**src/rtl/fifo_arb_pkg.sv**
```systemverilog
// Shared types and helpers for the FIFO write-port arbiter.
// Optional feature macro: FIFO_WARB_BURST_EN (see fifo_wr_arbiter.sv).
package fifo_arb_pkg;

    // Output-beat FSM: IDLE = no beat held, BUSY = beat offered to the FIFO,
    // FULL = beat held back by a full FIFO.
    typedef enum logic [1:0] {
        S_IDLE = 2'd0,
        S_BUSY = 2'd1,
        S_FULL = 2'd2
    } state_t;

    // Index width for a requester count; never below 1 bit.
    function automatic int clog2(input int value);
        int width;
        width = 1;
        while ((1 << width) < value) begin
            width = width + 1;
        end
        return width;
    endfunction

endpackage

```
**src/rtl/fifo_wr_arbiter_if.sv**
```systemverilog
// Requester handshake plus FIFO write-port signals of the write arbiter.
// master: the requesters and the FIFO; slave: the arbiter itself.
interface fifo_wr_arbiter_if #(
    parameter int NREQ   = 4,
    parameter int DATA_W = 8
);
    import fifo_arb_pkg::*;

    localparam int GNT_W = clog2(NREQ);

    logic [NREQ-1:0]        i_req_valid;
    logic [NREQ*DATA_W-1:0] i_req_data;
    logic [NREQ-1:0]        o_req_ready;
    logic                   i_wfull;
    logic                   o_winc;
    logic [DATA_W-1:0]      o_wdata;
    logic [GNT_W-1:0]       o_gnt_id;
    logic                   o_busy;

    modport master (
        output i_req_valid,
        output i_req_data,
        output i_wfull,
        input  o_req_ready,
        input  o_winc,
        input  o_wdata,
        input  o_gnt_id,
        input  o_busy
    );

    modport slave (
        input  i_req_valid,
        input  i_req_data,
        input  i_wfull,
        output o_req_ready,
        output o_winc,
        output o_wdata,
        output o_gnt_id,
        output o_busy
    );

endinterface

```
**src/rtl/fifo_wr_arbiter_rr_arbiter.sv**
```systemverilog
// Combinational round-robin pick: the first valid requester at or after ptr,
// wrapping NREQ-1 -> 0. Produces a one-hot grant, its index and an any flag.
module rr_arbiter
    import fifo_arb_pkg::*;
#(
    parameter int NREQ  = 4,
    parameter int GNT_W = 2
) (
    input  logic [NREQ-1:0]  valid,
    input  logic [GNT_W-1:0] ptr,
    output logic [NREQ-1:0]  grant,
    output logic [GNT_W-1:0] winner,
    output logic             any
);

    // ptr + offset modulo NREQ; ptr is always below NREQ so one subtraction suffices.
    function automatic logic [GNT_W-1:0] wrap_add(input logic [GNT_W-1:0] base, input int offset);
        int sum;
        sum = int'(base) + offset;
        if (sum >= NREQ) begin
            sum = sum - NREQ;
        end
        return GNT_W'(sum);
    endfunction

    // Scan from the pointer outward; the first hit wins and later hits are ignored.
    always_comb begin
        // NOTE: every output gets a default before the loop so no path leaves one unassigned (no latch).
        grant  = '0;
        winner = '0;
        any    = 1'b0;
        for (int offset = 0; offset < NREQ; offset++) begin
            if (!any && valid[wrap_add(ptr, offset)]) begin
                any                          = 1'b1;
                winner                       = wrap_add(ptr, offset);
                grant[wrap_add(ptr, offset)] = 1'b1;
            end
        end
    end

endmodule

```
**src/rtl/fifo_wr_arbiter.sv**
```systemverilog
// Shares the single async-FIFO write port among NREQ write-domain requesters.
// Round-robin grant, one registered output beat (o_winc/o_wdata) that waits out i_wfull.
// Optional feature macro: FIFO_WARB_BURST_EN -- when defined the granted requester keeps
// priority for up to BURST_LEN (1..7) consecutive beats; otherwise the pointer advances
// after every accepted beat and BURST_LEN is ignored.
module fifo_wr_arbiter
    import fifo_arb_pkg::*;
#(
    parameter int NREQ      = 4,
    parameter int DATA_W    = 8,
    parameter int BURST_LEN = 4
) (
    input  logic            i_wclk,
    input  logic            i_wrst_n,
    fifo_wr_arbiter_if.slave bus
);

    localparam int GNT_W = clog2(NREQ);

    state_t            state;
    state_t            state_nxt;
    logic [GNT_W-1:0]  ptr;
    logic [GNT_W-1:0]  ptr_nxt;
    logic [NREQ-1:0]   grant;
    logic [GNT_W-1:0]  winner;
    logic              any_valid;
    logic              winc;
    logic              load_en;
    logic              accept;
    logic [NREQ-1:0]   ready;
    logic [DATA_W-1:0] wdata_q;
    logic [GNT_W-1:0]  gnt_q;

    // Index following idx, wrapping NREQ-1 -> 0.
    function automatic logic [GNT_W-1:0] next_idx(input logic [GNT_W-1:0] idx);
        return (int'(idx) == NREQ - 1) ? '0 : idx + 1'b1;
    endfunction

    rr_arbiter #(
        .NREQ  (NREQ),
        .GNT_W (GNT_W)
    ) u_rr_arbiter (
        .valid  (bus.i_req_valid),
        .ptr    (ptr),
        .grant  (grant),
        .winner (winner),
        .any    (any_valid)
    );

    // A beat is held whenever the FSM is out of IDLE; the output register can take a new
    // beat when it is empty or its current beat is written this cycle.
    assign winc    = (state != S_IDLE);
    assign load_en = !winc || !bus.i_wfull;

    // Ready is masked during reset so a requester holding valid is never accepted then.
    assign ready  = grant & {NREQ{load_en & i_wrst_n}};
    assign accept = any_valid & load_en & i_wrst_n;

    assign bus.o_req_ready = ready;
    assign bus.o_winc      = winc;
    assign bus.o_busy      = winc;
    assign bus.o_wdata     = wdata_q;
    assign bus.o_gnt_id    = gnt_q;

    // Next state of the output-beat FSM.
    always_comb begin
        state_nxt = state;
        case (state)
            S_IDLE: begin
                if (accept) begin
                    state_nxt = S_BUSY;
                end
            end
            S_BUSY: begin
                if (bus.i_wfull) begin
                    state_nxt = S_FULL;
                end else if (!accept) begin
                    state_nxt = S_IDLE;
                end
            end
            S_FULL: begin
                if (!bus.i_wfull) begin
                    state_nxt = accept ? S_BUSY : S_IDLE;
                end
            end
            default: state_nxt = S_IDLE;
        endcase
    end

    // FSM state register.
    always_ff @(posedge i_wclk or negedge i_wrst_n) begin
        if (!i_wrst_n) begin
            state <= S_IDLE;
        end else begin
            // NOTE: clocked state uses non-blocking assignment so every register samples pre-edge values.
            state <= state_nxt;
        end
    end

    // Output beat register: loads only on accept, otherwise holds data and owner so a
    // stalled or drained beat keeps its value.
    always_ff @(posedge i_wclk or negedge i_wrst_n) begin
        if (!i_wrst_n) begin
            wdata_q <= '0;
            gnt_q   <= '0;
        end else if (accept) begin
            wdata_q <= bus.i_req_data[int'(winner)*DATA_W +: DATA_W];
            gnt_q   <= winner;
        end
    end

`ifdef FIFO_WARB_BURST_EN
    localparam logic [2:0] BURST_MAX = 3'(BURST_LEN);

    logic [2:0] burst_cnt;
    logic [2:0] burst_cnt_nxt;

    // Burst bookkeeping: the count restarts at 1 on a new owner (or after a full burst);
    // the pointer stays on the owner until the burst is used up, then moves past it.
    // An owner that drops valid is skipped by the arbiter scan, handing over at once.
    always_comb begin
        burst_cnt_nxt = burst_cnt;
        ptr_nxt       = ptr;
        if (accept) begin
            if (winner != gnt_q || burst_cnt == 3'd0 || burst_cnt >= BURST_MAX) begin
                burst_cnt_nxt = 3'd1;
            end else begin
                burst_cnt_nxt = burst_cnt + 3'd1;
            end
            ptr_nxt = (burst_cnt_nxt >= BURST_MAX) ? next_idx(winner) : winner;
        end
    end

    // Burst counter register.
    always_ff @(posedge i_wclk or negedge i_wrst_n) begin
        if (!i_wrst_n) begin
            burst_cnt <= 3'd0;
        end else begin
            burst_cnt <= burst_cnt_nxt;
        end
    end
`else
    // Strict per-beat round robin: the pointer moves past every accepted requester.
    always_comb begin
        ptr_nxt = ptr;
        if (accept) begin
            ptr_nxt = next_idx(winner);
        end
    end
`endif

    // Round-robin pointer register; it only changes on an accept.
    always_ff @(posedge i_wclk or negedge i_wrst_n) begin
        if (!i_wrst_n) begin
            ptr <= '0;
        end else begin
            ptr <= ptr_nxt;
        end
    end

endmodule

```
**src/flat_wrapper.sv**
```systemverilog
// flat-port wrapper written by rule: the top's interface ports become plain ports
module fifo_wr_arbiter_flat import fifo_arb_pkg::*;
#(
    parameter int NREQ      = 4,
    parameter int DATA_W    = 8,
    parameter int BURST_LEN = 4
)
  (i_wclk, i_wrst_n, bus_i_req_valid, bus_i_req_data, bus_i_wfull, bus_o_req_ready, bus_o_winc, bus_o_wdata, bus_o_gnt_id, bus_o_busy);
  fifo_wr_arbiter_if #(.NREQ(NREQ), .DATA_W(DATA_W)) bus_i ();
  input  logic i_wclk;
  input  logic i_wrst_n;
  input wire logic [$bits(bus_i.i_req_valid)-1:0] bus_i_req_valid;
  input wire logic [$bits(bus_i.i_req_data)-1:0] bus_i_req_data;
  input wire logic [$bits(bus_i.i_wfull)-1:0] bus_i_wfull;
  output wire logic [$bits(bus_i.o_req_ready)-1:0] bus_o_req_ready;
  output wire logic [$bits(bus_i.o_winc)-1:0] bus_o_winc;
  output wire logic [$bits(bus_i.o_wdata)-1:0] bus_o_wdata;
  output wire logic [$bits(bus_i.o_gnt_id)-1:0] bus_o_gnt_id;
  output wire logic [$bits(bus_i.o_busy)-1:0] bus_o_busy;
  assign bus_i.i_req_valid = bus_i_req_valid;
  assign bus_i.i_req_data = bus_i_req_data;
  assign bus_i.i_wfull = bus_i_wfull;
  assign bus_o_req_ready = bus_i.o_req_ready;
  assign bus_o_winc = bus_i.o_winc;
  assign bus_o_wdata = bus_i.o_wdata;
  assign bus_o_gnt_id = bus_i.o_gnt_id;
  assign bus_o_busy = bus_i.o_busy;
  fifo_wr_arbiter #(.NREQ(NREQ), .DATA_W(DATA_W), .BURST_LEN(BURST_LEN)) u_core (.i_wclk(i_wclk), .i_wrst_n(i_wrst_n), .bus(bus_i));
endmodule
```
**config.mk**
```make
export PLATFORM = asap7
export DESIGN_NAME = fifo_wr_arbiter_flat
export DESIGN_NICKNAME = d
export VERILOG_FILES = /design/src/rtl/fifo_arb_pkg.sv /design/src/rtl/fifo_wr_arbiter_if.sv /design/src/rtl/fifo_wr_arbiter_rr_arbiter.sv /design/src/rtl/fifo_wr_arbiter.sv /design/src/flat_wrapper.sv
export SDC_FILE = /design/constraint.sdc
export NUM_CORES = 1
export LEC_CHECK = 0
export ABC_AREA = 1
export CAP_MARGIN = 20
export CORE_MARGIN = 1.2
export CORE_UTILIZATION = 50
export CORNER = TC
export CTS_CLUSTER_SIZE = 30
export DETAILED_ROUTE_END_ITERATION = 12
export DONT_BUFFER_PORTS = 1
export PLACE_DENSITY = 0.69
export SLEW_MARGIN = 20
export SYNTH_ARGS = -nofsm -noshare
export SYNTH_HDL_FRONTEND = slang
export SYNTH_HIERARCHICAL = 1
export SYNTH_MINIMUM_KEEP_SIZE = 0
export SYNTH_SLANG_ARGS = --single-unit
```
**constraint.sdc**
```tcl
# times in ps, capacitances in fF
create_clock -name i_wclk -period 445 [get_ports i_wclk]
set_input_delay 89 -clock i_wclk [delete_from_list [all_inputs] [get_ports i_wclk]]
set_output_delay 89 -clock i_wclk [all_outputs]
set_load 2 [all_outputs]
```
# After elaboration in Yosys (flattened, before gate mapping)
# Index checks and enable logic that the tools add are counted.
# word_totals
regBits,14
inputBits,39
out_inout_bits,16
word_cells,101
# classes
addsub,8
magnitude_cmp,16
eq_ne,6
shifts,1
mux,43
n_bitwise,7
n_reduce_logical,16
# ops
operator,count
$mux W2,17
$shiftx A32 B6 Y8,1
$lt A2 B3 Y1 const B,8
$mux W4,4
$mux W1,13
$or A4 B4 Y4,3
$ge A3 B3 Y1 const B,3
$bmux W1 S2,4
$demux W1 S2,4
$ge A2 B1 Y1 const B,4
$sub A2 B1 Y2 const B,4
$logic_and A1 B1 Y1,7
$add A2 B2 Y3 const B,2
$pmux W2 S3,1
$logic_not A1 Y1,5
$and A4 B4 Y4,1
$eq A2 B1 Y1 const B,2
$add A2 B1 Y3 const B,1
$and A1 B1 Y1,3
$ge A2 B3 Y1 const B,1
$ne A3 B3 Y1 const B,1
$reduce_and A3 Y1,1
$add A2 B1 Y2 const B,1
$eq A2 B2 Y1 const B,1
5 further kinds,5

# Depth between registers and ports, before layout
# Gate-level depths: netlist of the first run.
# depth
ltp_word,21
ltp_mapped,16
depth_no_buf,14

# Cells and area by module
# The synthesis of the first run kept the hierarchy.
# modules_own_cells
mod,instances,cells_per_inst,area_per_inst_um2
fifo_wr_arbiter,1,139,16.971
rr_arbiter,1,80,8.544

# Worst setup path before layout of the first run
# No wires, ideal clock.
# synth_path
kind,reg2reg
from,register u_core.ptr[0]
to,register u_core.wdata_q[0] (netlist: u_core/bus.o_wdata[0])
setup_time_ps,24.6
t_arrival_ps,375.2
required_ps,420.4
slack_ps,45.2
stages_incl_launch_ff,17
n_path_buf,3
period_less_slack_ps,399.8
cell_sequence,DFFASRHQNx1 -> INVx1 -> BUFx6f -> INVx3 -> NAND2x1 -> NAND2x1 -> NAND2x1 -> AOI21x1 -> NAND2x2 -> AOI22x1 -> BUFx6f -> INVx2 -> BUFx3 -> NOR2x1 -> NOR2x1 -> NOR2x1 -> AOI21x1
# synth_via
word_cells_on_any_way,40
cone_classes,7 x add/sub; 4 x order compare; 1 x shift; 20 x mux; 2 x bitwise; 6 x reduce/logical
# synth_lines
item,line,text
start: declaration,fifo_wr_arbiter.sv:22,logic [GNT_W-1:0] ptr;
start signal: assignment,fifo_wr_arbiter.sv:157,ptr <= ptr_nxt;
"parallel branches: the longest is 13 deep, another holds $add A2 B1 Y3",--,
$mux W2 (*),fifo_wr_arbiter_rr_arbiter.sv:33,"if (!any && valid[wrap_add(ptr, offset)]) begin"
named net u_core.winner[0],fifo_wr_arbiter.sv:25,logic [GNT_W-1:0] winner;
$shiftx A32 B6 Y8 (*),fifo_wr_arbiter.sv:107,wdata_q <= bus.i_req_data[int'(winner)*DATA_W +: DATA_W];
end signal: assignment,fifo_wr_arbiter.sv:107,
end: declaration,fifo_wr_arbiter.sv:31,logic [DATA_W-1:0] wdata_q;
# Mark *: on every way through the listed nets, which the timed path passes. The select of a mux whose other input is x is not followed.
# A chain may end at the register's enable or synchronous reset.

# Worst setup path after layout of the first run
# layout_path
from,register u_core.ptr[0]
to,output port bus_o_req_ready[2]
# layout_via
elab_chain_len,15
word_cells_on_any_way,64
cone_classes,7 x add/sub; 12 x order compare; 31 x mux; 4 x bitwise; 10 x reduce/logical
# layout_rtl
item,line,text
"$add A2 B1 Y3, or another cell as far along",fifo_wr_arbiter_rr_arbiter.sv:19,sum = int'(base) + offset;
"$ge A3 B3 Y1, or another cell as far along",fifo_wr_arbiter_rr_arbiter.sv:20,if (sum >= NREQ) begin
"$mux W2, or another cell as far along",fifo_wr_arbiter_rr_arbiter.sv:20,
"$mux W2, or another cell as far along",fifo_wr_arbiter_rr_arbiter.sv:33,
"$lt A2 B3 Y1 (implied by the code), or another cell as far along",fifo_wr_arbiter_rr_arbiter.sv:36,"grant[wrap_add(ptr, offset)] = 1'b1;"
"$logic_and A1 B1 Y1 (implied by the code), or another cell as far along",fifo_wr_arbiter_rr_arbiter.sv:36,
"$mux W1 (implied by the code), or another cell as far along",fifo_wr_arbiter_rr_arbiter.sv:36,
"$demux W1 S2, or another cell as far along",fifo_wr_arbiter_rr_arbiter.sv:36,
$or A4 B4 Y4 (no line) or $logic_not A1 Y1 (tied branches),--,
$mux W4 or $logic_and A1 B1 Y1 (tied branches),fifo_wr_arbiter_rr_arbiter.sv:33,
$or A4 B4 Y4 (no line) or $mux W1 (tied branches),--,
$mux W4 or $logic_not A1 Y1 (tied branches),fifo_wr_arbiter_rr_arbiter.sv:33,
$or A4 B4 Y4 (no line) or $logic_and A1 B1 Y1 (tied branches),--,
$mux W4 (*),fifo_wr_arbiter_rr_arbiter.sv:33,
named net u_core.grant[2],fifo_wr_arbiter.sv:24,logic [NREQ-1:0] grant;
$and A4 B4 Y4 (*),fifo_wr_arbiter.sv:56,assign ready = grant & {NREQ{load_en & i_wrst_n}};
end: declaration,flat_wrapper.sv:15,output wire logic [$bits(bus_i.o_req_ready)-1:0] bus_o_req_ready;
# The timed path passes the listed nets; every way through them passes the cells marked *. The select of a mux whose other input is x is not followed.

==> results.toml, run 1 <==
[logic_synthesis]
syn_inst = 219
synth_top_cell_area_share = 0.208
syn_area_per_cell_um2 = 0.117
yosysUniqueCellTypes = 24
yosys_warnings = 34
netlist_area_um2 = 25.5
yosysSeqAreaShare = 0.208
synth-seq-cells = 14
synth_top_area_cell = "DFFASRHQNx1"
synth_area_leaders = "DFFASRHQNx1 (21%), NOR2x1 (16%), AOI21x1 (13%), NAND2x1 (13%), NAND3x1 (10%)"

[critical_path]
worstSetupPathDepth = 9
arrival_ps = 333
worst_setup_path_start_kind = "flop"
cp_cell_sequence = "INVx2 -> BUFx3 -> NOR2x1 -> NOR2x1 -> NAND2x1 -> NAND2x1 -> NAND3x1 -> NAND3x1 -> AND2x2"
worst_ep_required_time_ps = 356
critPathSlowestCell = "DFFASRHQNx1"
crit_buf_inv = 2
rr_worst_depth = 14
crit_path_end_kind = "primary output"
crit_fanout = 7
crit_type = "flop to primary output"
critPathMaxStageDelay_ps = 63
crit_family = "simple AND/OR/NAND/NOR gates"

[die]
die_y_um = 9.54
rows = 25
start_util = 0.534
core_area_um2 = 47.7
die-area_um2 = 91.1
ios = 55
die-width_um = 9.54

[grt]
grt_pass1_wl_um = 758
grt_usage = 0.0650
grt_max_degree = 19
grt_remaining_overflow = 0
grt_pass1_vias = 1672

[sta]
rsz0062_at_grt = "false"
min_period_over_period = 0.948
finalHoldViolations = 0
tns_ps = 0
relSlewSlack = 0.626
fin_crit_ps = 422
tightest_slew_ps = 120
worst_slack_ps = 23.0
fmax_mhz = 2370
drv_slew = 0
setup_viol = 0
skew_ps = 3.26

[clock_network]
cts_buffer_depth = 2
cts_buffers = 3
clock_sinks = 14
hold_buffers = 0
clk_latency_ps = 42
htreeDepth = 1
clk_pin_slew_ps = 25
cts_tree = "built"
clock-root-buffer = "BUFx2"

[routing]
ant_nets = 0
drc_errors = 0
wl_per_cell_um = 1.62
viasPerCell = 6.12
highest_layer = "M5"
first_pass_iters = 3
vias = 1731
dr_wl_m4_um = 52
drtIter0Drc = 16
m3_length_um = 198
routed_wl_um = 458
m2_length_um = 176

[layout]
final_cell_mix = "NOR2x1 (46), NAND2x1 (38), AOI21x1 (29)"
drive_gt1_frac = 0.142
n_antenna_cell = 0
finalNetCount = 273
area_delta_synth_final_pct = 8.11
mostFrequentLayoutCell = "NOR2x1"

[placement]
dp_slack_ps = 28.2
hpwl_um = 392
gp_congestion = 0.513
port-buffer-count = 0

[min_path]
hp-class = "input pin to async pin"

[job]
maxCapViolations = 0

[run_status]
status = "finished clean"
worst register-to-register path, delay by kind of cell, from the launching register on:
family | cells | stage delay, ps
flip-flops | 1 | 63
AND/OR/NAND/NOR | 6 | 106
buffers and inverters | 4 | 140
AO/OA/AOI/OAI | 4 | 90
cell usage after synthesis:
master and n:
NAND3x1 16, BUFx3 2, AOI21x1 29, NOR2x2 1, BUFx2 5, AOI22x1 2
INVx6 1, XNOR2x2 1, AND2x2 7, BUFx6f 3, AND3x1 2, TIEHIx1 1
AO21x1 1, INVx3 1, XOR2x2 2, DFFASRHQNx1 14, NAND2x2 3, INVx1 21
NAND2x1 38, NOR2x1 46, OAI21x1 18, OA21x2 1, BUFx4f 2, INVx2 2
worst paths after layout:
kind,startpoint,endpoint,slack [ps]
min in group i_wclk,bus_i_wfull,u_core/state[1]$_DFFE_PN0P_,48
max in group asynchronous,i_wrst_n,u_core/bus.o_wdata[0]$_DFFE_PN0P_,411
min,i_wrst_n,u_core/bus.o_wdata[2]$_DFFE_PN0P_,19
max reg2reg,u_core/ptr[0]$_DFFE_PN0P_,u_core/bus.o_wdata[0]$_DFFE_PN0P_,27
max,u_core/ptr[0]$_DFFE_PN0P_,bus_o_req_ready[2],23
min reg2reg,u_core/bus.o_wdata[0]$_DFFE_PN0P_,u_core/bus.o_wdata[0]$_DFFE_PN0P_,76
area by class of cell:
class	count	area (µm²)
fillers	275	20.2
flip-flops and latches	14	5.31
well taps	50	1.46
clock buffers	4	0.394
multi-input cells	167	17.7
repair buffers	9	0.846
inverters	25	1.24
tie cells	14	0.612
layer usage:
| metal | global-route usage | vias up |
|---|---|---|
| M7 | 0 | - |
| M6 | 0 | 0 |
| M5 | 0.0290 | 0 |
| M4 | 0.0342 | 28 |
| M3 | 0.115 | 94 |
| M2 | 0.141 | 906 |
| M1 | - | 703 |
stage by stage:
| step | util | cell area [µm²] | hold slack (ps) | instances |
|---|---|---|---|---|
| 2_1_floorplan | - | 26.1 | 67.8 | 232 |
| 3_3_place_gp | 0.565 | 27.0 | 68.2 | 277 |
| 3_5_place_dp | 0.565 | 27.0 | 68.2 | 277 |
| 4_1_cts | 0.574 | 27.4 | 17.8 | 281 |
| 5_1_grt | 0.578 | 27.6 | 15.0 | 283 |
| 6_report | 0.578 | 27.6 | 18.9 | 283 |
logic make-up (layout without fill, tap and decap cells):
logic type / after synthesis / count (layout) / synth area share
compound gates: 51 / 51 / 0.234
xor+xnor: 3 / 3 / 0.0189
buf+inv: 37 / 38 / 0.0954
flops: 14 / 14 / 0.208
other cells: 1 / 14 / 0.00171
simple gates: 113 / 113 / 0.442
sequential cells by signal (all words and copies together), names as in the netlist:
name                 cells
u_core/bus.o_gnt_id      2
u_core/ptr               2
u_core/state             2
u_core/bus.o_wdata       8
timing repair:
| item | in CTS | in global routing |
|---|---|---|
| setup buffers | 0 | 2 |
| setup endpoints to repair | 0 | 4 |
| gates resized for setup | 0 | 1 |
| endpoints found under the hold margin | 0 | 0 |
Power of run 1 is not shown: default switching activity piles up to over one toggle a cycle in this logic, so the estimate is an artifact.
==> run 2: changes to the inputs <==
clock period = 466 ps   (was 445 ps; I/O delays follow)
==> results.toml, run 2 (synthesis gave the netlist of run 1 again) <==
[sta]
finalHoldViolations = 0
rsz0062_at_grt = "false"
tns_ps = 0
skew_ps = 2.71
worst_hold_slack_ps = 24.2
min_period_over_period = 0.954
fmax_mhz = 2250
tightest_slew_ps = 95.3
setup_viol = 0
drv_slew = 0
fin_crit_ps = 444
relSlewSlack = 0.702

[clock_network]
cts_resized = 0
hold_buffers = 0
cts_setup_buffers = 0
cts_buffer_depth = 2
clock-root-buffer = "BUFx2"
clock_sinks = 14
clk_pin_slew_ps = 24
clk_latency_ps = 41
cts_tree = "built"
htreeDepth = 1
cts_buffers = 3

[die]
start_util = 0.534
core_area_um2 = 47.7
rows = 25
ios = 55
die-area_um2 = 91.1
die-width_um = 9.54
die_y_um = 9.54

[critical_path]
worst_setup_path_start_kind = "flop"
critPathMaxStageDelay_ps = 59
crit_family = "simple AND/OR/NAND/NOR gates"
critPathSlowestCell = "DFFASRHQNx1"
crit_type = "flop to primary output"
crit_buf_inv = 2
cp_cell_sequence = "INVx1 -> BUFx6f -> NOR2x1 -> NOR2x1 -> NAND2x1 -> NAND2x1 -> NAND3x1 -> NAND3x1 -> AND2x2"
arrival_ps = 351
crit_path_end_kind = "primary output"
worst_ep_required_time_ps = 373
crit_fanout = 13

[routing]
highest_layer = "M5"
first_pass_iters = 3
m3_length_um = 179
vias = 1654
dr_wl_m4_um = 51
viasPerCell = 5.91
routed_wl_um = 430
drc_errors = 0
drtIter0Drc = 24
m2_length_um = 169
wl_per_cell_um = 1.54
ant_nets = 0

[placement]
gp_congestion = 0.522
hpwl_um = 371
place_area_um2 = 26.9
port-buffer-count = 0

[layout]
finalNetCount = 270
fin_area_um2 = 27.3
utilization = 0.572
n_antenna_cell = 0
area_delta_synth_final_pct = 7.03
largest_reg_flops = 8
drive_gt1_frac = 0.126
mostFrequentLayoutCell = "NOR2x1"
final_cell_mix = "NOR2x1 (46), NAND2x1 (38), AOI21x1 (29)"

[grt]
grt_max_degree = 19
grt_remaining_overflow = 0
grt_pass1_vias = 1622
grt_pass1_wl_um = 723
grt_usage = 0.0618

[job]
maxCapViolations = 0

[min_path]
hp-class = "input pin to async pin"

[run_status]
status = "finished clean"
## run 2: worst register-to-register path, delay by kind of cell (launching register included)
kind / cells / stage delay, ps
DFF: 1 / 59
AOI/OAI and AO/OA: 5 / 97
buffers and inverters: 3 / 133
and+or+nand+nor: 5 / 118
## run 2: worst paths after layout
| path | slack (ps) | start | to | cells after the start |
|---|---|---|---|---|
| max reg2reg | 44 | u_core/ptr[0]$_DFFE_PN0P_ | u_core/bus.o_wdata[1]$_DFFE_PN0P_ | 13 |
| min reg2reg | 77 | u_core/bus.o_wdata[4]$_DFFE_PN0P_ | u_core/bus.o_wdata[4]$_DFFE_PN0P_ | 3 |
| min in group i_wclk | 52 | bus_i_wfull | u_core/state[1]$_DFFE_PN0P_ | 1 |
| max in group asynchronous | 427 | i_wrst_n | u_core/bus.o_wdata[6]$_DFFE_PN0P_ | 0 |
| max | 22 | u_core/ptr[0]$_DFFE_PN0P_ | bus_o_req_ready[2] | 9 |
| min | 24 | i_wrst_n | u_core/bus.o_wdata[1]$_DFFE_PN0P_ | 0 |
## run 2: routing by layer
layer,GRT usage,vias up
M4,0.0333,29
M2,0.141,846
M6,0,0
M3,0.104,82
M5,0.0275,0
M7,0,-
M1,-,697
## run 2: through the flow
stage | setup WS [ps] | cells
after floorplan | 66.2 | 232
after global placement | 41.4 | 276
after detailed placement | 39.0 | 276
after CTS | 17.8 | 280
after global routing | 5.53 | 280
final | 21.6 | 280
## run 2: layout make-up
| cell class | count | area (µm²) |
|---|---|---|
| Multi-Input combinational cell | 167 | 17.7 |
| Sequential cell | 14 | 5.31 |
| Tie cell | 14 | 0.612 |
| Timing Repair Buffer | 6 | 0.583 |
| Tap cell | 50 | 1.46 |
| Inverter | 25 | 1.22 |
| Clock buffer | 4 | 0.394 |
| Fill cell | 286 | 20.4 |
Power of run 2 is left out for the same reason.
==> run 3: changes to the inputs <==
--- a/config.mk
+++ b/config.mk
@@ -15,5 +15,4 @@
 export DONT_BUFFER_PORTS = 1
 export PLACE_DENSITY = 0.69
-export SLEW_MARGIN = 20
 export SYNTH_ARGS = -nofsm -noshare
 export SYNTH_HDL_FRONTEND = slang
==> constraint.sdc (replaced) <==
# times in ps, capacitances in fF
create_clock -name i_wclk -period 466 [get_ports i_wclk]
set_input_delay 23.3 -clock i_wclk [delete_from_list [all_inputs] [get_ports i_wclk]]
set_output_delay 23.3 -clock i_wclk [all_outputs]
set_load 2 [all_outputs]
==> results.toml, run 3 (synthesis gave the netlist of run 1 again) <==
[routing]
viasPerCell = 5.88
routed_wl_um = 437
ant_nets = 0
drtIter0Drc = 24
drc_errors = 0
vias = 1694
wl_per_cell_um = 1.52
first_pass_iters = 2

[critical_path]
worst_ep_required_time_ps = 493
arrival_ps = 450
r2r-start = "u_core/ptr[0]$_DFFE_PN0P_"
worst_setup_path_start_kind = "flop"
critPathSlowestCell = "DFFASRHQNx1"
worstReg2RegEnd = "u_core/bus.o_wdata[1]$_DFFE_PN0P_"
crit_type = "flop to flop"
crit_path_end_kind = "flop"
cp_cell_sequence = "INVx1 -> BUFx6f -> AOI21x1 -> NAND2x1 -> OAI21x1 -> NOR2x2 -> AOI22x1 -> NAND2x1 -> BUFx3 -> OAI21x1 -> NOR2x1 -> NOR2x1 -> AOI21x1"
ff2ff_setup_slack_ps = 43
critPathMaxStageDelay_ps = 59
rr_worst_depth = 13
crit_fanout = 13

[clock_network]
cts_setup_buffers = 0
cts_buffers = 3
htreeDepth = 1
clk_pin_slew_ps = 24
cts_resized = 0
cts_buffer_depth = 2
cts_tree = "built"
clk_latency_ps = 42
clock_sinks = 14
clock-root-buffer = "BUFx2"

[die]
ios = 55
die-width_um = 9.54
core_area_um2 = 47.7
die_y_um = 9.54
rows = 25
start_util = 0.534
die-area_um2 = 91.1

[placement]
gp_congestion = 0.522
place_area_um2 = 26.9
dp.cells = 276
hpwl_um = 371
port-buffer-count = 0
dp_slack_ps = 39.0

[sta]
tightest_slew_ps = 95.5
setup_viol = 0
min_period_over_period = 0.908
finalHoldViolations = 0
relSlewSlack = 0.702
skew_ps = 2.76
rsz0062_at_grt = "false"
fmax_mhz = 2360
fin_crit_ps = 423
tns_ps = 0
worst_slack_ps = 42.6
drv_slew = 0

[min_path]
whs_path_depth = 4
hold_end = "u_core/bus.o_wdata[3]$_DFFE_PN0P_"
hp-class = "input pin to flop"
min-delay-start = "bus_i_req_data[11]"

[grt]
grt_pass1_wl_um = 734
grt_usage = 0.0629
grt_pass1_vias = 1658
grt_max_degree = 19
grt_remaining_overflow = 0

[layout]
n_antenna_cell = 0
stdcell_count = 288
fin_area_um2 = 27.9
mostFrequentLayoutCell = "NOR2x1"
final_cell_mix = "NOR2x1 (46), NAND2x1 (38), AOI21x1 (29)"
fillCellCount = 284
drive_gt1_frac = 0.155
largest_reg_flops = 8
area_delta_synth_final_pct = 9.31
finalNetCount = 278

[run_status]
status = "finished clean"

[job]
maxCapViolations = 0
-- run 3: worst max-delay path, delay by kind of cell (launching register included) --
kind,cells,cell delay (ps)
buffers and inverters,3,133
and+or+nand+nor,5,118
AOI/OAI and AO/OA,5,93
DFF,1,59
-- run 3: worst max-delay path by stage --
stage | from | depth (start not counted) | end | slack, ps
after CTS | u_core/ptr[0]$_DFFE_PN0P_ | 13 | u_core/bus.o_wdata[4]$_DFFE_PN0P_ | 41
after global routing | u_core/ptr[0]$_DFFE_PN0P_ | 13 | u_core/bus.o_wdata[1]$_DFFE_PN0P_ | 22
after detailed placement | u_core/ptr[0]$_DFFE_PN0P_ | 13 | u_core/bus.o_wdata[4]$_DFFE_PN0P_ | 39
final | u_core/ptr[0]$_DFFE_PN0P_ | 13 | u_core/bus.o_wdata[1]$_DFFE_PN0P_ | 43
after global placement | u_core/ptr[0]$_DFFE_PN0P_ | 13 | u_core/bus.o_wdata[5]$_DFFE_PN0P_ | 41
after floorplan | u_core/ptr[0]$_DFFE_PN0P_ | 16 | u_core/bus.o_wdata[0]$_DFFE_PN0P_ | 66
-- run 3: per-stage QoR --
| stage | util | hold slack [ps] |
|---|---|---|
| after CTS | 0.583 | 0.0233 |
| after floorplan | - | 2.14 |
| after global placement | 0.564 | 2.50 |
| after global routing | 0.584 | 0.0109 |
| final | 0.584 | 0.867 |
| after detailed placement | 0.564 | 2.50 |
-- run 3: timing repair --
| item | 4_1_cts | 5_1_grt |
|---|---|---|
| hold endpoints to repair | 19 | 1 |
| endpoints found under the setup margin | 0 | 0 |
| hold buffers | 7 | 1 |
-- run 3: per-layer routing --
| metal | up-vias | part of all wire | routed length (µm) | global-route usage |
|---|---|---|---|---|
| M1 | 713 | - | - | - |
| M2 | 863 | 0.39 | 170 | 0.143 |
| M3 | 89 | 0.41 | 180 | 0.104 |
| M4 | 29 | 0.12 | 53 | 0.0347 |
| M5 | 0 | 0.073 | 32 | 0.0294 |
| M6 | 0 | 0 | 0 | 0 |
| M7 | - | 0 | 0 | 0 |
-- run 3: final cells by class --
type                    count  area, µm²  share of cell area
tie cells                  14      0.612              0.0220
clock buffers               4      0.394              0.0141
multi-input cells         167       17.7               0.636
well taps                  50       1.46              0.0523
inverters                  25       1.22              0.0439
repair buffers             14       1.17              0.0418
flip-flops and latches     14       5.31               0.190
Power of run 3 is left out for the same reason.
